[config.mk]
export PLATFORM = asap7
export DESIGN_NAME = oram_request_frontend
export DESIGN_NICKNAME = d
export VERILOG_FILES = /design/src/rtl/oram_request_frontend_pkg.sv /design/src/rtl/oram_req_fifo.sv /design/src/rtl/oram_request_frontend.sv
export SDC_FILE = /design/constraint.sdc
export NUM_CORES = 1
export LEC_CHECK = 0
export ABC_CLOCK_PERIOD_IN_PS = 180
export BUFFER_PORTS_ARGS = -buffer_cell BUFx2_ASAP7_75t_R
export CAP_MARGIN = 25
export CORE_UTILIZATION = 54
export CORNER = BC
export CTS_BUF_LIST = BUFx8_ASAP7_75t_R
export CTS_CLUSTER_DIAMETER = 10
export DETAILED_ROUTE_END_ITERATION = 6
export PLACE_DENSITY = 0.79
export SYNTH_ARGS = -nofsm -noshare
export SYNTH_HDL_FRONTEND = slang
export SYNTH_SLANG_ARGS = --single-unit
[constraint.sdc]
# times in ps, capacitances in fF
create_clock -name clk -period 180 [get_ports clk]
set_input_delay 9 -clock clk [delete_from_list [all_inputs] [get_ports clk]]
set_output_delay 9 -clock clk [all_outputs]
set_load 2 [all_outputs]
[src/rtl/oram_request_frontend_pkg.sv]
// Shared types and widths for the ORAM request frontend.
package oram_request_frontend_pkg;

    // Block geometry seen by the ORAM core.
    localparam int unsigned TREE_DEPTH      = 8;
    localparam int unsigned BYTE_WIDTH      = 8;
    localparam int unsigned BYTES_PER_BLOCK = 4;
    localparam int unsigned BLOCK_BITS      = BYTE_WIDTH * BYTES_PER_BLOCK;

    // One queued client request.
    typedef struct packed {
        logic                  rw;
        logic [TREE_DEPTH-1:0] addr;
        logic [BLOCK_BITS-1:0] wdata;
    } oram_req_t;

    localparam int unsigned REQ_BITS = $bits(oram_req_t);

    // Sequencer states: one request in flight at the core at any time.
    typedef enum logic [1:0] {
        StIdle,
        StIssue,
        StWait,
        StResp
    } oram_state_e;

endpackage

[src/rtl/oram_req_fifo.sv]
// Request queue: circular buffer with registered occupancy count.
module oram_req_fifo
    import oram_request_frontend_pkg::*;
#(
    parameter int unsigned DEPTH = 4
) (
    input  logic                           clk,
    input  logic                           rst_n,
    input  logic                           i_push,
    input  oram_req_t                      i_data,
    input  logic                           i_pop,
    output oram_req_t                      o_data,
    output logic                           o_full,
    output logic                           o_empty,
    output logic [$clog2(DEPTH+1)-1:0]     o_count
);

    localparam int unsigned PTR_W = (DEPTH > 1) ? $clog2(DEPTH) : 1;
    localparam int unsigned CNT_W = $clog2(DEPTH + 1);

    oram_req_t          r_mem [DEPTH];
    logic [PTR_W-1:0]   r_wr_ptr;
    logic [PTR_W-1:0]   r_rd_ptr;
    logic [CNT_W-1:0]   r_count;
    logic               w_do_push;
    logic               w_do_pop;

    assign o_full    = (r_count == CNT_W'(DEPTH));
    assign o_empty   = (r_count == '0);
    assign o_count   = r_count;
    assign o_data    = r_mem[r_rd_ptr];
    assign w_do_push = i_push && !o_full;
    assign w_do_pop  = i_pop && !o_empty;

    // Storage array: written at the tail on an accepted push, no reset needed.
    always_ff @(posedge clk) begin
        if (w_do_push) begin
            r_mem[r_wr_ptr] <= i_data;
        end
    end

    // Pointers wrap naturally because DEPTH is a power of two.
    always_ff @(posedge clk or negedge rst_n) begin
        if (!rst_n) begin
            r_wr_ptr <= '0;
            r_rd_ptr <= '0;
            r_count  <= '0;
        end else begin
            if (w_do_push) begin
                r_wr_ptr <= r_wr_ptr + PTR_W'(1);
            end
            if (w_do_pop) begin
                r_rd_ptr <= r_rd_ptr + PTR_W'(1);
            end
            unique case ({w_do_push, w_do_pop})
                2'b10:   r_count <= r_count + CNT_W'(1);
                2'b01:   r_count <= r_count - CNT_W'(1);
                default: r_count <= r_count;
            endcase
        end
    end

endmodule

[src/rtl/oram_request_frontend.sv]
// Client-facing frontend: queues requests and serialises them to the ORAM core.
module oram_request_frontend
    import oram_request_frontend_pkg::*;
#(
    parameter int unsigned FIFO_DEPTH     = 4,
    parameter int unsigned TIMEOUT_CYCLES = 255
) (
    input  logic                              clk,
    input  logic                              rst_n,
    // client request
    input  logic                              req_valid,
    output logic                              req_ready,
    input  logic                              req_rw,
    input  logic [TREE_DEPTH-1:0]             req_addr,
    input  logic [BLOCK_BITS-1:0]             req_wdata,
    // client response
    output logic                              resp_valid,
    input  logic                              resp_ready,
    output logic [BLOCK_BITS-1:0]             resp_rdata,
    output logic                              resp_rw,
    output logic                              resp_error,
    // ORAM core
    output logic [TREE_DEPTH-1:0]             oram_block_number,
    output logic [BLOCK_BITS-1:0]             oram_w_value,
    output logic                              oram_rw_indicator,
    output logic                              oram_input_ready,
    input  logic [BLOCK_BITS-1:0]             oram_r_value,
    input  logic                              oram_output_ready,
    // status
    output logic [$clog2(FIFO_DEPTH+1)-1:0]   occupancy
);

    localparam int unsigned CNT_W = $clog2(FIFO_DEPTH + 1);
    localparam int unsigned TMR_W = (TIMEOUT_CYCLES > 1) ? $clog2(TIMEOUT_CYCLES + 1) : 1;

    oram_state_e            r_state;
    oram_state_e            w_state_next;
    logic [TMR_W-1:0]       r_timer;
    logic [TMR_W-1:0]       w_timer_next;
    logic                   r_ready_en;
    oram_req_t              r_issue;
    logic [BLOCK_BITS-1:0]  r_resp_rdata;
    logic                   r_resp_rw;
    logic                   r_resp_error;

    oram_req_t              w_push_data;
    oram_req_t              w_head;
    logic                   w_full;
    logic                   w_empty;
    logic [CNT_W-1:0]       w_count;
    logic                   w_push;
    logic                   w_pop;
    logic                   w_capture;
    logic                   w_timeout;

    // Ready comes from the registered count only, so a same-cycle pop never frees a slot.
    assign req_ready   = r_ready_en && !w_full;
    assign w_push      = req_valid && req_ready;
    assign w_pop       = (r_state == StIdle) && !w_empty;
    assign w_push_data = '{rw: req_rw, addr: req_addr, wdata: req_wdata};

    oram_req_fifo #(
        .DEPTH (FIFO_DEPTH)
    ) u_fifo (
        .clk     (clk),
        .rst_n   (rst_n),
        .i_push  (w_push),
        .i_data  (w_push_data),
        .i_pop   (w_pop),
        .o_data  (w_head),
        .o_full  (w_full),
        .o_empty (w_empty),
        .o_count (w_count)
    );

    // Next-state, timer and capture decisions for the single in-flight request.
    always_comb begin
        w_state_next = r_state;
        w_timer_next = r_timer;
        w_capture    = 1'b0;
        w_timeout    = 1'b0;
        unique case (r_state)
            StIdle: begin
                if (!w_empty) begin
                    w_state_next = StIssue;
                end
            end
            StIssue: begin
                w_state_next = StWait;
                w_timer_next = '0;
            end
            StWait: begin
                // r_timer counts WAIT cycles already completed; a core answer wins a tie.
                if (oram_output_ready) begin
                    w_capture    = 1'b1;
                    w_state_next = StResp;
                end else if (r_timer == TMR_W'(TIMEOUT_CYCLES - 1)) begin
                    w_timeout    = 1'b1;
                    w_state_next = StResp;
                end else begin
                    w_timer_next = r_timer + TMR_W'(1);
                end
            end
            StResp: begin
                if (resp_ready) begin
                    w_state_next = StIdle;
                end
            end
            default: begin
                w_state_next = StIdle;
            end
        endcase
    end

    // State, timer and post-reset ready enable.
    always_ff @(posedge clk or negedge rst_n) begin
        if (!rst_n) begin
            r_state    <= StIdle;
            r_timer    <= '0;
            r_ready_en <= 1'b0;
        end else begin
            r_state    <= w_state_next;
            r_timer    <= w_timer_next;
            r_ready_en <= 1'b1;
        end
    end

    // Issue registers: loaded on pop, held stable until the next pop.
    always_ff @(posedge clk or negedge rst_n) begin
        if (!rst_n) begin
            r_issue <= '0;
        end else if (w_pop) begin
            r_issue <= w_head;
        end
    end

    // Response registers: written when WAIT resolves, held through RESP and after.
    always_ff @(posedge clk or negedge rst_n) begin
        if (!rst_n) begin
            r_resp_rdata <= '0;
            r_resp_rw    <= 1'b0;
            r_resp_error <= 1'b0;
        end else if (w_capture) begin
            r_resp_rdata <= r_issue.rw ? '0 : oram_r_value;
            r_resp_rw    <= r_issue.rw;
            r_resp_error <= 1'b0;
        end else if (w_timeout) begin
            r_resp_rdata <= '0;
            r_resp_rw    <= r_issue.rw;
            r_resp_error <= 1'b1;
        end
    end

    assign resp_valid        = (r_state == StResp);
    assign resp_rdata        = r_resp_rdata;
    assign resp_rw           = r_resp_rw;
    assign resp_error        = r_resp_error;
    assign oram_input_ready  = (r_state == StIssue);
    assign oram_block_number = r_issue.addr;
    assign oram_w_value      = r_issue.wdata;
    assign oram_rw_indicator = r_issue.rw;
    assign occupancy         = w_count;

endmodule

* Word level (Yosys, flattened, before mapping) *
Memory sizes are Yosys's and may differ from the RTL's. A register that Yosys moved wholly into a read port is not among the register bits.
Cells that the tools add are included.
W data, S select, Z words.

storage, ports and cells
  register bits = 52
  RAM bits = 164
  input port bits = 78
  output and inout bits = 81
  word-level logic and storage cells = 65
  memories = 1

cells by class
  add/sub/neg operators = 5
  equal/unequal tests = 12
  muxes and demuxes = 23
  reduce and logical (&&, ||, !) cells = 15

memories
  name          depth  bits a word  read ports  clocked after Yosys merged registers in  write ports  line                 RTL
  u_fifo.r_mem  4      41           1           1                                        1            oram_req_fifo.sv:21  oram_req_t r_mem [DEPTH];

operators with widths
  operator               number
  $mux W32               3
  $mux W8                2
  $pmux W8 S2            1
  $mux W1                11
  $add A8 B1 Y8 const B  1
  $eq A8 B8 Y1 const B   1
  $mux W2                4
  $pmux W2 S4            1
  $eq A2 B2 Y1 const B   3
  $ne A2 B2 Y1 const B   3
  $pmux W3 S2            1
  $reduce_and A3 Y1      2
  $reduce_bool A2 Y1     3
  $logic_and A1 B1 Y1    5
  $add A2 B1 Y2 const B  2
  $eq A2 B1 Y1 const B   2
  $add A3 B1 Y3 const B  1
  $eq A3 B3 Y1 const B   1
  $logic_not A1 Y1       3
  $logic_not A3 Y1       1
  $ne A3 B3 Y1 const B   1
  $sub A3 B1 Y3 const B  1
  $logic_not A2 Y1       1
  $ne A2 B1 Y1 const B   1

* Logic depth before layout (Yosys ltp) *
Gate-level depths: netlist of run 1.

  word-level depth = 7
  depth in mapped cells = 7
  depth with buffers taken out = 5

* Cells and area by module *
From an unflattened synthesis of run 1, not the netlist that was laid out.

second synthesis, totals
  cells, all modules = 1252
  area total of the unflattened synthesis = 168.632 um^2

by module, submodules not included
  module                 times used  cells an instance  area an instance (um^2)  sequential area each (um^2)
  oram_req_fifo          1           895                113.622                  50.476
  oram_request_frontend  1           357                55.010                   32.601

* Least setup slack after synthesis of run 1 *
No wires, ideal clock.

  path type = register to register
  from = register u_fifo.r_count[0] (netlist: u_fifo.o_count[0])
  to = memory u_fifo.r_mem[3][31] (netlist name)
  library setup time = 15.0 ps
  arrival time = 179.9 ps
  data required time = 165.0 ps
  path slack = -14.9 ps
  cell stages (with the launch flop) = 7
  buffers on the path = 2
  period minus slack after synthesis = 194.9 ps
  cells stage by stage = DFFASRHQNx1 -> NAND2x2 -> OA211x2 -> BUFx3 -> AND3x1 -> BUFx3 -> OA21x2

between the ends
  longest elaborated chain between the ends = 7

RTL lines
  what                               line                                              RTL
  start: declaration                 oram_req_fifo.sv:24                               logic [CNT_W-1:0] r_count;
  start signal: assignment           oram_req_fifo.sv:56                               2'b10: r_count <= r_count + CNT_W'(1);
  start signal: assignment           oram_req_fifo.sv:57                               2'b01: r_count <= r_count - CNT_W'(1);
  start signal: assignment           oram_req_fifo.sv:58                               default: r_count <= r_count;
  $eq A3 B3 Y1 (*)                   oram_req_fifo.sv:28                               assign o_full = (r_count == CNT_W'(DEPTH));
  $logic_not A1 Y1 (*)               oram_req_fifo.sv:32, oram_request_frontend.sv:57
  $logic_and A1 B1 Y1                oram_request_frontend.sv:57                       assign req_ready = r_ready_en && !w_full;
  $logic_and A1 B1 Y1                oram_request_frontend.sv:58                       assign w_push = req_valid && req_ready;
  $logic_and A1 B1 Y1 (*)            oram_req_fifo.sv:32                               assign w_do_push = i_push && !o_full;
  $mux W1 (*)                        oram_req_fifo.sv:37                               if (w_do_push) begin
  $mux W1 (implied by the code) (*)  oram_req_fifo.sv:38                               r_mem[r_wr_ptr] <= i_data;
  end: declaration                   oram_req_fifo.sv:21

Every way passes the cells marked *; elsewhere a longest branch is shown, timed or not.

* Final worst setup path of run 1 *
  from = register u_fifo.r_count[0] (netlist: u_fifo.o_count[0])
  to = memory u_fifo.r_mem[3][30] (netlist name)

The elaborated chain is that of the path after synthesis.

==> results.py, run 1 <==
metrics = {
    "routing": {
        "vias_per_cell": 7.22,
        "dr.first_iter.drc_count": 419,
        "m2_length_um": 1470,
        "vias": 14500,
        "routed-wl-m4_um": 507,
        "routed_wl_um": 4350,
        "antenna_left": 0,
        "wl_per_cell_um": 2.17,
        "drc_errors": 0,
        "m3_length_um": 2210,
        "first_pass_iters": 4,
    },
    "power": {
        "p_leak_uw": 0.125,
        "sw_frac_of_total": 0.350,
        "p_sw_uw": 4010,
        "p_int_uw": 7470,
        "comb_power_share": 0.478,
        "power_density_mw_per_mm2": 51200,
        "seqPwrFrac": 0.374,
        "irDropWorstVdd_mv": 17.8,
        "pwr-share-clk": 0.149,
    },
    "global_route": {
        "grt_pass1_wl_um": 6490,
        "grt_pass1_vias": 13100,
        "grt_max_degree": 49,
        "track_usage": 0.126,
        "overflow": 0,
    },
    "clock_tree": {
        "insertion_delay_ps": 64,
        "clkSlewWorstSetupHoldPaths_ps": 12,
        "cts_sinks": 257,
        "clockBufferDepth": 3,
        "cts-root-buf": "BUFx8",
        "htreeDepth": 1,
        "cts_tree": "done",
        "cts_made_buffers": 29,
    },
    "critical_path": {
        "r2r_start": "u_fifo.o_count[0]$_DFFE_PN0P_",
        "cp_cell_sequence": "BUFx3 > NAND2x2 > OA211x2 > AND3x4 > BUFx6f > OA21x2",
        "end_kind": "flip-flop",
        "cp-start-kind": "flip-flop",
        "ff2ff_path_depth": 6,
        "crit_arrival_ps": 249,
        "required_ps": 236,
        "critical_path.max_fanout": 12,
        "max_stage_delay_ps": 45,
        "worst-setup-path-type": "flip-flop to flip-flop",
        "critical_path_buf_inv_count": 2,
        "crit_slowest_cell": "DFFASRHQNx1",
        "r2r_slack_ps": -13,
        "cp_top_family": "compound AO/OA/AOI/OAI gates",
        "timing.rr.end": "u_fifo.r_mem[3][30]$_DFFE_PP_",
    },
    "hold_path": {
        "hold_path_startpoint": "oram_r_value[25]",
        "hold_end": "resp_rdata[25]$_DFFE_PN0P_",
        "hold_class": "input pin to flip-flop",
        "whs_path_depth": 6,
    },
    "sta": {
        "slew_headroom": 0.738,
        "layout_worst_path_cycle_share": 1.07,
        "period_needed_ps": 193,
        "hold_slack_ps": 4.99,
        "rsz0062_at_grt": "true",
        "finalSetupViolCount": 204,
        "layout_setup_ws_ps": -13.2,
        "worst_pin_slew_ps": 83.7,
        "hold_viol_final": 0,
        "max_freq_mhz": 5170,
        "slew_viol_final": 0,
        "skew_ps": 4.70,
    },
    "placed_design": {
        "globalplace.congestion": 0.572,
        "dp_hpwl_um": 2460,
        "dpl_cell_area_um2": 192,
        "pre_cts_ws_ps": -16.5,
        "portBuffers": 158,
    },
    "die": {
        "ios": 159,
        "die_area_um2": 395,
        "dieHeight_um": 19.9,
        "fp-row-count": 65,
        "initial_core_util": 0.552,
        "placeableCoreArea_um2": 313,
        "chipWidth_um": 19.9,
    },
    "layout": {
        "final_nets": 1926,
        "syn_to_final_growth_pct": 30.0,
        "drive_gt1_frac": 0.419,
        "final_area_um2": 224,
        "diodes": 0,
    },
    "synth": {
        "ys_warn_count": 1,
        "ys_seq_elements": 257,
        "ys_types": 35,
        "syn_area_per_cell_um2": 0.132,
        "synth_cells": 1305,
        "synth_seq_area_share": 0.482,
        "syn-cell-area_um2": 173,
    },
    "job": {
        "timing.max_cap.violations": 0,
    },
    "run_status": {
        "failed_checks": "negative setup slack",
        "status": "finished, violations left",
    },
}
## worst register-to-register path, delay by kind of cell, from the launching register on
kind                   cells  stage delay [ps]
flip-flops                 1               45
AND/OR/NAND/NOR            2               43
AO/OA/AOI/OAI              2               61
buffers and inverters      2               38
## layout make-up
cell class / count / area, um^2
multi-input combinational: 680 / 70.4
timing repair buffer: 528 / 44.4
sequential: 257 / 83.1
tie: 94 / 4.11
clock buffer: 36 / 6.30
fill: 1471 / 88.4
inverter: 258 / 11.3
clock inverter: 18 / 0.904
tap: 130 / 3.79
## layer usage
layer	track usage	share of wire
M6	0	0
M3	0.270	0.51
M2	0.290	0.34
M7	0	0
M4	0.0236	0.12
M5	0.0303	0.036
## sequential cells by signal, summed over array words and instances (netlist names)
register           count
u_fifo.r_mem         164
u_fifo.o_count         3
u_fifo.r_rd_ptr        2
r_timer                8
resp_rdata            32
oram_block_number      8
resp_rw                1
oram_rw_indicator      1
r_ready_en             1
u_fifo.r_wr_ptr        2
resp_error             1
oram_w_value          32
r_state                2
## Yosys cell counts (all sizes together)
cell type,n,share of area
AND2,7,0.0035
AND3,30,0.015
AND4,124,0.073
AO21,128,0.065
AO211,1,0.0014
AO22,32,0.027
AO221,26,0.022
AOI21,3,0.0020
AOI22,1,0.00085
BUF,112,0.051
DFFASRHQN,93,0.20
DFFHQN,164,0.28
INV,258,0.065
NAND2,87,0.045
NAND3,1,0.00093
NOR2,5,0.0025
OA21,110,0.065
OA211,38,0.026
OA22,1,0.00085
OA31,2,0.0025
OAI21,3,0.0020
OR2,3,0.0020
OR3,20,0.010
OR4,44,0.026
OR5,4,0.0027
TIEHI,1,0.00025
XNOR2,6,0.0057
XOR2,1,0.00093
## cells by family after synthesis
| kind of cell | after synthesis | share of synthesized area |
|---|---|---|
| flip-flops | 257 | 0.482 |
| XOR/XNOR | 7 | 0.00659 |
| AO/OA/AOI/OAI | 345 | 0.214 |
| buffers and inverters | 370 | 0.116 |
| other | 1 | 0.000254 |
| AND/OR/NAND/NOR | 325 | 0.181 |
## metrics by stage
stage	cells	power [uW]	setup TNS [ps]	util
after floorplan	1398	8490	-394	-
after global placement	1647	9340	-1559	0.614
after detailed placement	1647	9400	-2056	0.614
after CTS	1975	11200	-752	0.702
after global routing	2001	11800	-2221	0.717
final	2001	11500	-1672	0.717
## placed cells by master, fill, tap and decap left out, drive strengths merged
cell | netlist | final
DFFHQN | 164 | 164
AO22 | 32 | 32
NAND2 | 87 | 87
XNOR2 | 6 | 6
OAI21 | 3 | 3
AO211 | 1 | 2
NAND3 | 1 | 1
AOI22 | 1 | 1
OR5 | 4 | 4
OA22 | 1 | 1
AND3 | 30 | 30
OR3 | 20 | 20
DFFASRHQN | 93 | 93
BUF | 112 | 564
OA21 | 110 | 110
OA31 | 2 | 2
AOI21 | 3 | 3
AO221 | 26 | 26
TIEHI | 1 | 94
AO21 | 128 | 128
OR4 | 44 | 44
NOR2 | 5 | 5
OR2 | 3 | 4
AND4 | 124 | 124
AND2 | 7 | 7
OA211 | 38 | 39
INV | 258 | 276
XOR2 | 1 | 1
## how the worst max path moves through the flow
stage	from	to	slack, ps	cells past startpoint
global route	u_fifo.o_count[0]$_DFFE_PN0P_	u_fifo.r_mem[3][31]$_DFFE_PP_	-16	6
detailed placement	u_fifo.o_count[0]$_DFFE_PN0P_	u_fifo.r_mem[0][35]$_DFFE_PP_	-16	5
floorplan	u_fifo.o_count[0]$_DFFE_PN0P_	u_fifo.r_mem[0][23]$_DFFE_PP_	-5	7
finish	u_fifo.o_count[0]$_DFFE_PN0P_	u_fifo.r_mem[3][30]$_DFFE_PP_	-13	6
global placement	u_fifo.o_count[0]$_DFFE_PN0P_	u_fifo.r_mem[2][38]$_DFFE_PP_	-10	5
CTS	u_fifo.o_count[0]$_DFFE_PN0P_	req_ready	-7	5
## power groups by stage
stage | logic [uW] | clock network (uW) | registers, uW
floorplan | 4190 | 0 | 4300
global placement | 5000 | 0 | 4330
detailed placement | 5050 | 0 | 4350
CTS | 5260 | 1710 | 4280
global route | 5690 | 1770 | 4330
finish | 5480 | 1710 | 4290
## what timing repair did
item                                    4_1_cts  5_1_grt
setup buffers                                 3       11
endpoints found under the hold margin       268        0
hold buffers                                270        0
cloned                                        1       15
resized for setup                            13       48
pin swaps                                     1       22
endpoints found under the setup margin      199      235
Note: power is estimated with default switching activity, not from simulation.
==> run 2, diff against run 1 <==
--- a/config.mk
+++ b/config.mk
@@ -14,6 +14,7 @@
 export CTS_CLUSTER_DIAMETER = 10
 export DETAILED_ROUTE_END_ITERATION = 6
 export PLACE_DENSITY = 0.79
+export RECOVER_POWER = 50
 export SYNTH_ARGS = -nofsm -noshare
 export SYNTH_HDL_FRONTEND = slang
 export SYNTH_SLANG_ARGS = --single-unit
==> results.py, run 2 (synthesized netlist as in run 1, its figures left out) <==
metrics = {
    "routing": {
        "drc_errors": 0,
        "antenna_left": 0,
        "m3_length_um": 2210,
        "highest_layer": "M5",
        "m2_length_um": 1470,
        "wl_per_cell_um": 2.17,
        "routed-wl-m4_um": 508,
        "vias": 14500,
        "vias_per_cell": 7.23,
        "routed_wl_um": 4350,
        "dr.first_iter.drc_count": 419,
        "first_pass_iters": 4,
    },
    "clock_tree": {
        "clockBufferDepth": 3,
        "cts_made_buffers": 29,
        "insertion_delay_ps": 64,
        "htreeDepth": 1,
        "cts_sinks": 257,
        "cts-root-buf": "BUFx8",
        "cts_tree": "done",
        "clkSlewWorstSetupHoldPaths_ps": 12,
    },
    "power": {
        "total_power_uw": 11500,
        "p_leak_uw": 0.125,
        "power_density_mw_per_mm2": 51200,
        "irDropWorstVdd_mv": 17.8,
    },
    "die": {
        "fp-row-count": 65,
        "ios": 159,
        "die_area_um2": 395,
        "chipWidth_um": 19.9,
        "placeableCoreArea_um2": 313,
        "initial_core_util": 0.552,
        "dieHeight_um": 19.9,
    },
    "layout": {
        "final_area_um2": 224,
        "regArea_um2": 83.1,
        "multi_input_comb_area_um2": 70.4,
        "largest_register_ffs": 164,
        "largest-register": "u_fifo.r_mem",
        "final_core_util": 0.717,
        "mostFrequentLayoutCells": "429 x BUFx2, 267 x INVx1, 164 x DFFHQNx1",
        "diodes": 0,
        "fill_cells": 1472,
        "drive_gt1_frac": 0.419,
        "final_common_cell": "BUFx2",
        "syn_to_final_growth_pct": 29.9,
        "final_nets": 1926,
    },
    "critical_path": {
        "critical_path.max_fanout": 12,
        "critical_path_buf_inv_count": 2,
        "cp_cell_sequence": "BUFx3 > NAND2x2 > OA211x2 > AND3x4 > BUFx6f > OA21x2",
        "cp_top_family": "compound AO/OA/AOI/OAI gates",
        "cp-start-kind": "flip-flop",
        "crit_slowest_cell": "DFFASRHQNx1",
        "worst-setup-path-type": "flip-flop to flip-flop",
        "crit_arrival_ps": 249,
        "max_stage_delay_ps": 45,
        "end_kind": "flip-flop",
        "required_ps": 236,
    },
    "sta": {
        "period_needed_ps": 193,
        "finalSetupViolCount": 204,
        "worst_pin_slew_ps": 97.4,
        "hold_viol_final": 0,
        "slew_headroom": 0.696,
        "skew_ps": 4.66,
        "layout_worst_path_cycle_share": 1.07,
        "rsz0062_at_grt": "true",
        "slew_viol_final": 0,
        "layout_setup_ws_ps": -13.3,
        "max_freq_mhz": 5170,
        "hold_slack_ps": 4.95,
        "fin_tns_setup_ps": -1674,
    },
    "job": {
        "timing.max_cap.violations": 0,
    },
    "placed_design": {
        "dp_hpwl_um": 2460,
        "dpl_cell_area_um2": 192,
        "globalplace.congestion": 0.572,
        "portBuffers": 158,
    },
    "global_route": {
        "grt_max_degree": 49,
        "grt_pass1_vias": 13100,
        "overflow": 0,
        "grt_pass1_wl_um": 6490,
        "track_usage": 0.126,
    },
    "hold_path": {
        "hold_class": "input pin to flip-flop",
    },
    "run_status": {
        "failed_checks": "negative setup slack",
        "status": "finished, violations left",
    },
}
run 2: cell types whose count changed in the layout (fill, tap and decap cells not counted):
cell    delta
BUFx2      +3
BUFx6f     -2
BUFx3      -1
run 2: worst paths after layout:
kind	from	endpoint	slack [ps]	cells past startpoint
worst max register to register	u_fifo.o_count[0]$_DFFE_PN0P_	u_fifo.r_mem[3][30]$_DFFE_PP_	-13	6
max in group asynchronous	rst_n	oram_w_value[17]$_DFFE_PN0P_	124	7
worst min-delay path	oram_r_value[25]	resp_rdata[25]$_DFFE_PN0P_	5	6
min in group asynchronous	rst_n	r_ready_en$_DFF_PN0_	15	6
worst max-delay path	u_fifo.o_count[0]$_DFFE_PN0P_	u_fifo.r_mem[3][30]$_DFFE_PP_	-13	6
worst min register to register	u_fifo.r_mem[1][8]$_DFFE_PP_	u_fifo.r_mem[1][8]$_DFFE_PP_	45	2
run 2: where the power goes:
group | total [uW] | switching [uW] | internal [uW] | leakage, uW
Clock | 1710 | 782 | 925 | 0.00590
Sequential | 4290 | 478 | 3810 | 0.0357
Combinational | 5480 | 2750 | 2730 | 0.0836
run 2: tightest hold or removal path: cells and delay by family:
family          cells  cell delay (ps)
compound gates      1               13
buf+inv             5               58
run 2: repair_timing:
action,in CTS,in global routing
cloned,1,15
setup buffers,3,11
gates resized for setup,13,48
hold buffers,270,0
pin swaps,1,22
setup endpoints to repair,199,235
endpoints found under the hold margin,268,0
run 2: metrics by stage:
| step | worst slack [ps] | instances |
|---|---|---|
| 3_3_place_gp | -10.4 | 1647 |
| 6_report | -13.3 | 2001 |
| 4_1_cts | -7.05 | 1975 |
| 2_1_floorplan | -5.41 | 1398 |
| 5_1_grt | -15.7 | 2001 |
| 3_5_place_dp | -16.5 | 1647 |
run 2: per-layer routing:
metal	GRT usage	up-vias
M6	0	0
M7	0	-
M3	0.270	1088
M1	-	5433
M2	0.290	7782
M4	0.0236	158
M5	0.0303	0
run 2: cell type report:
type,count,area share
Tie cell,94,0.0183
Inverter,258,0.0505
Timing Repair Buffer,528,0.197
Tap cell,130,0.0169
Sequential cell,257,0.371
Clock buffer,36,0.0281
Clock inverter,18,0.00403
Multi-Input combinational cell,680,0.314
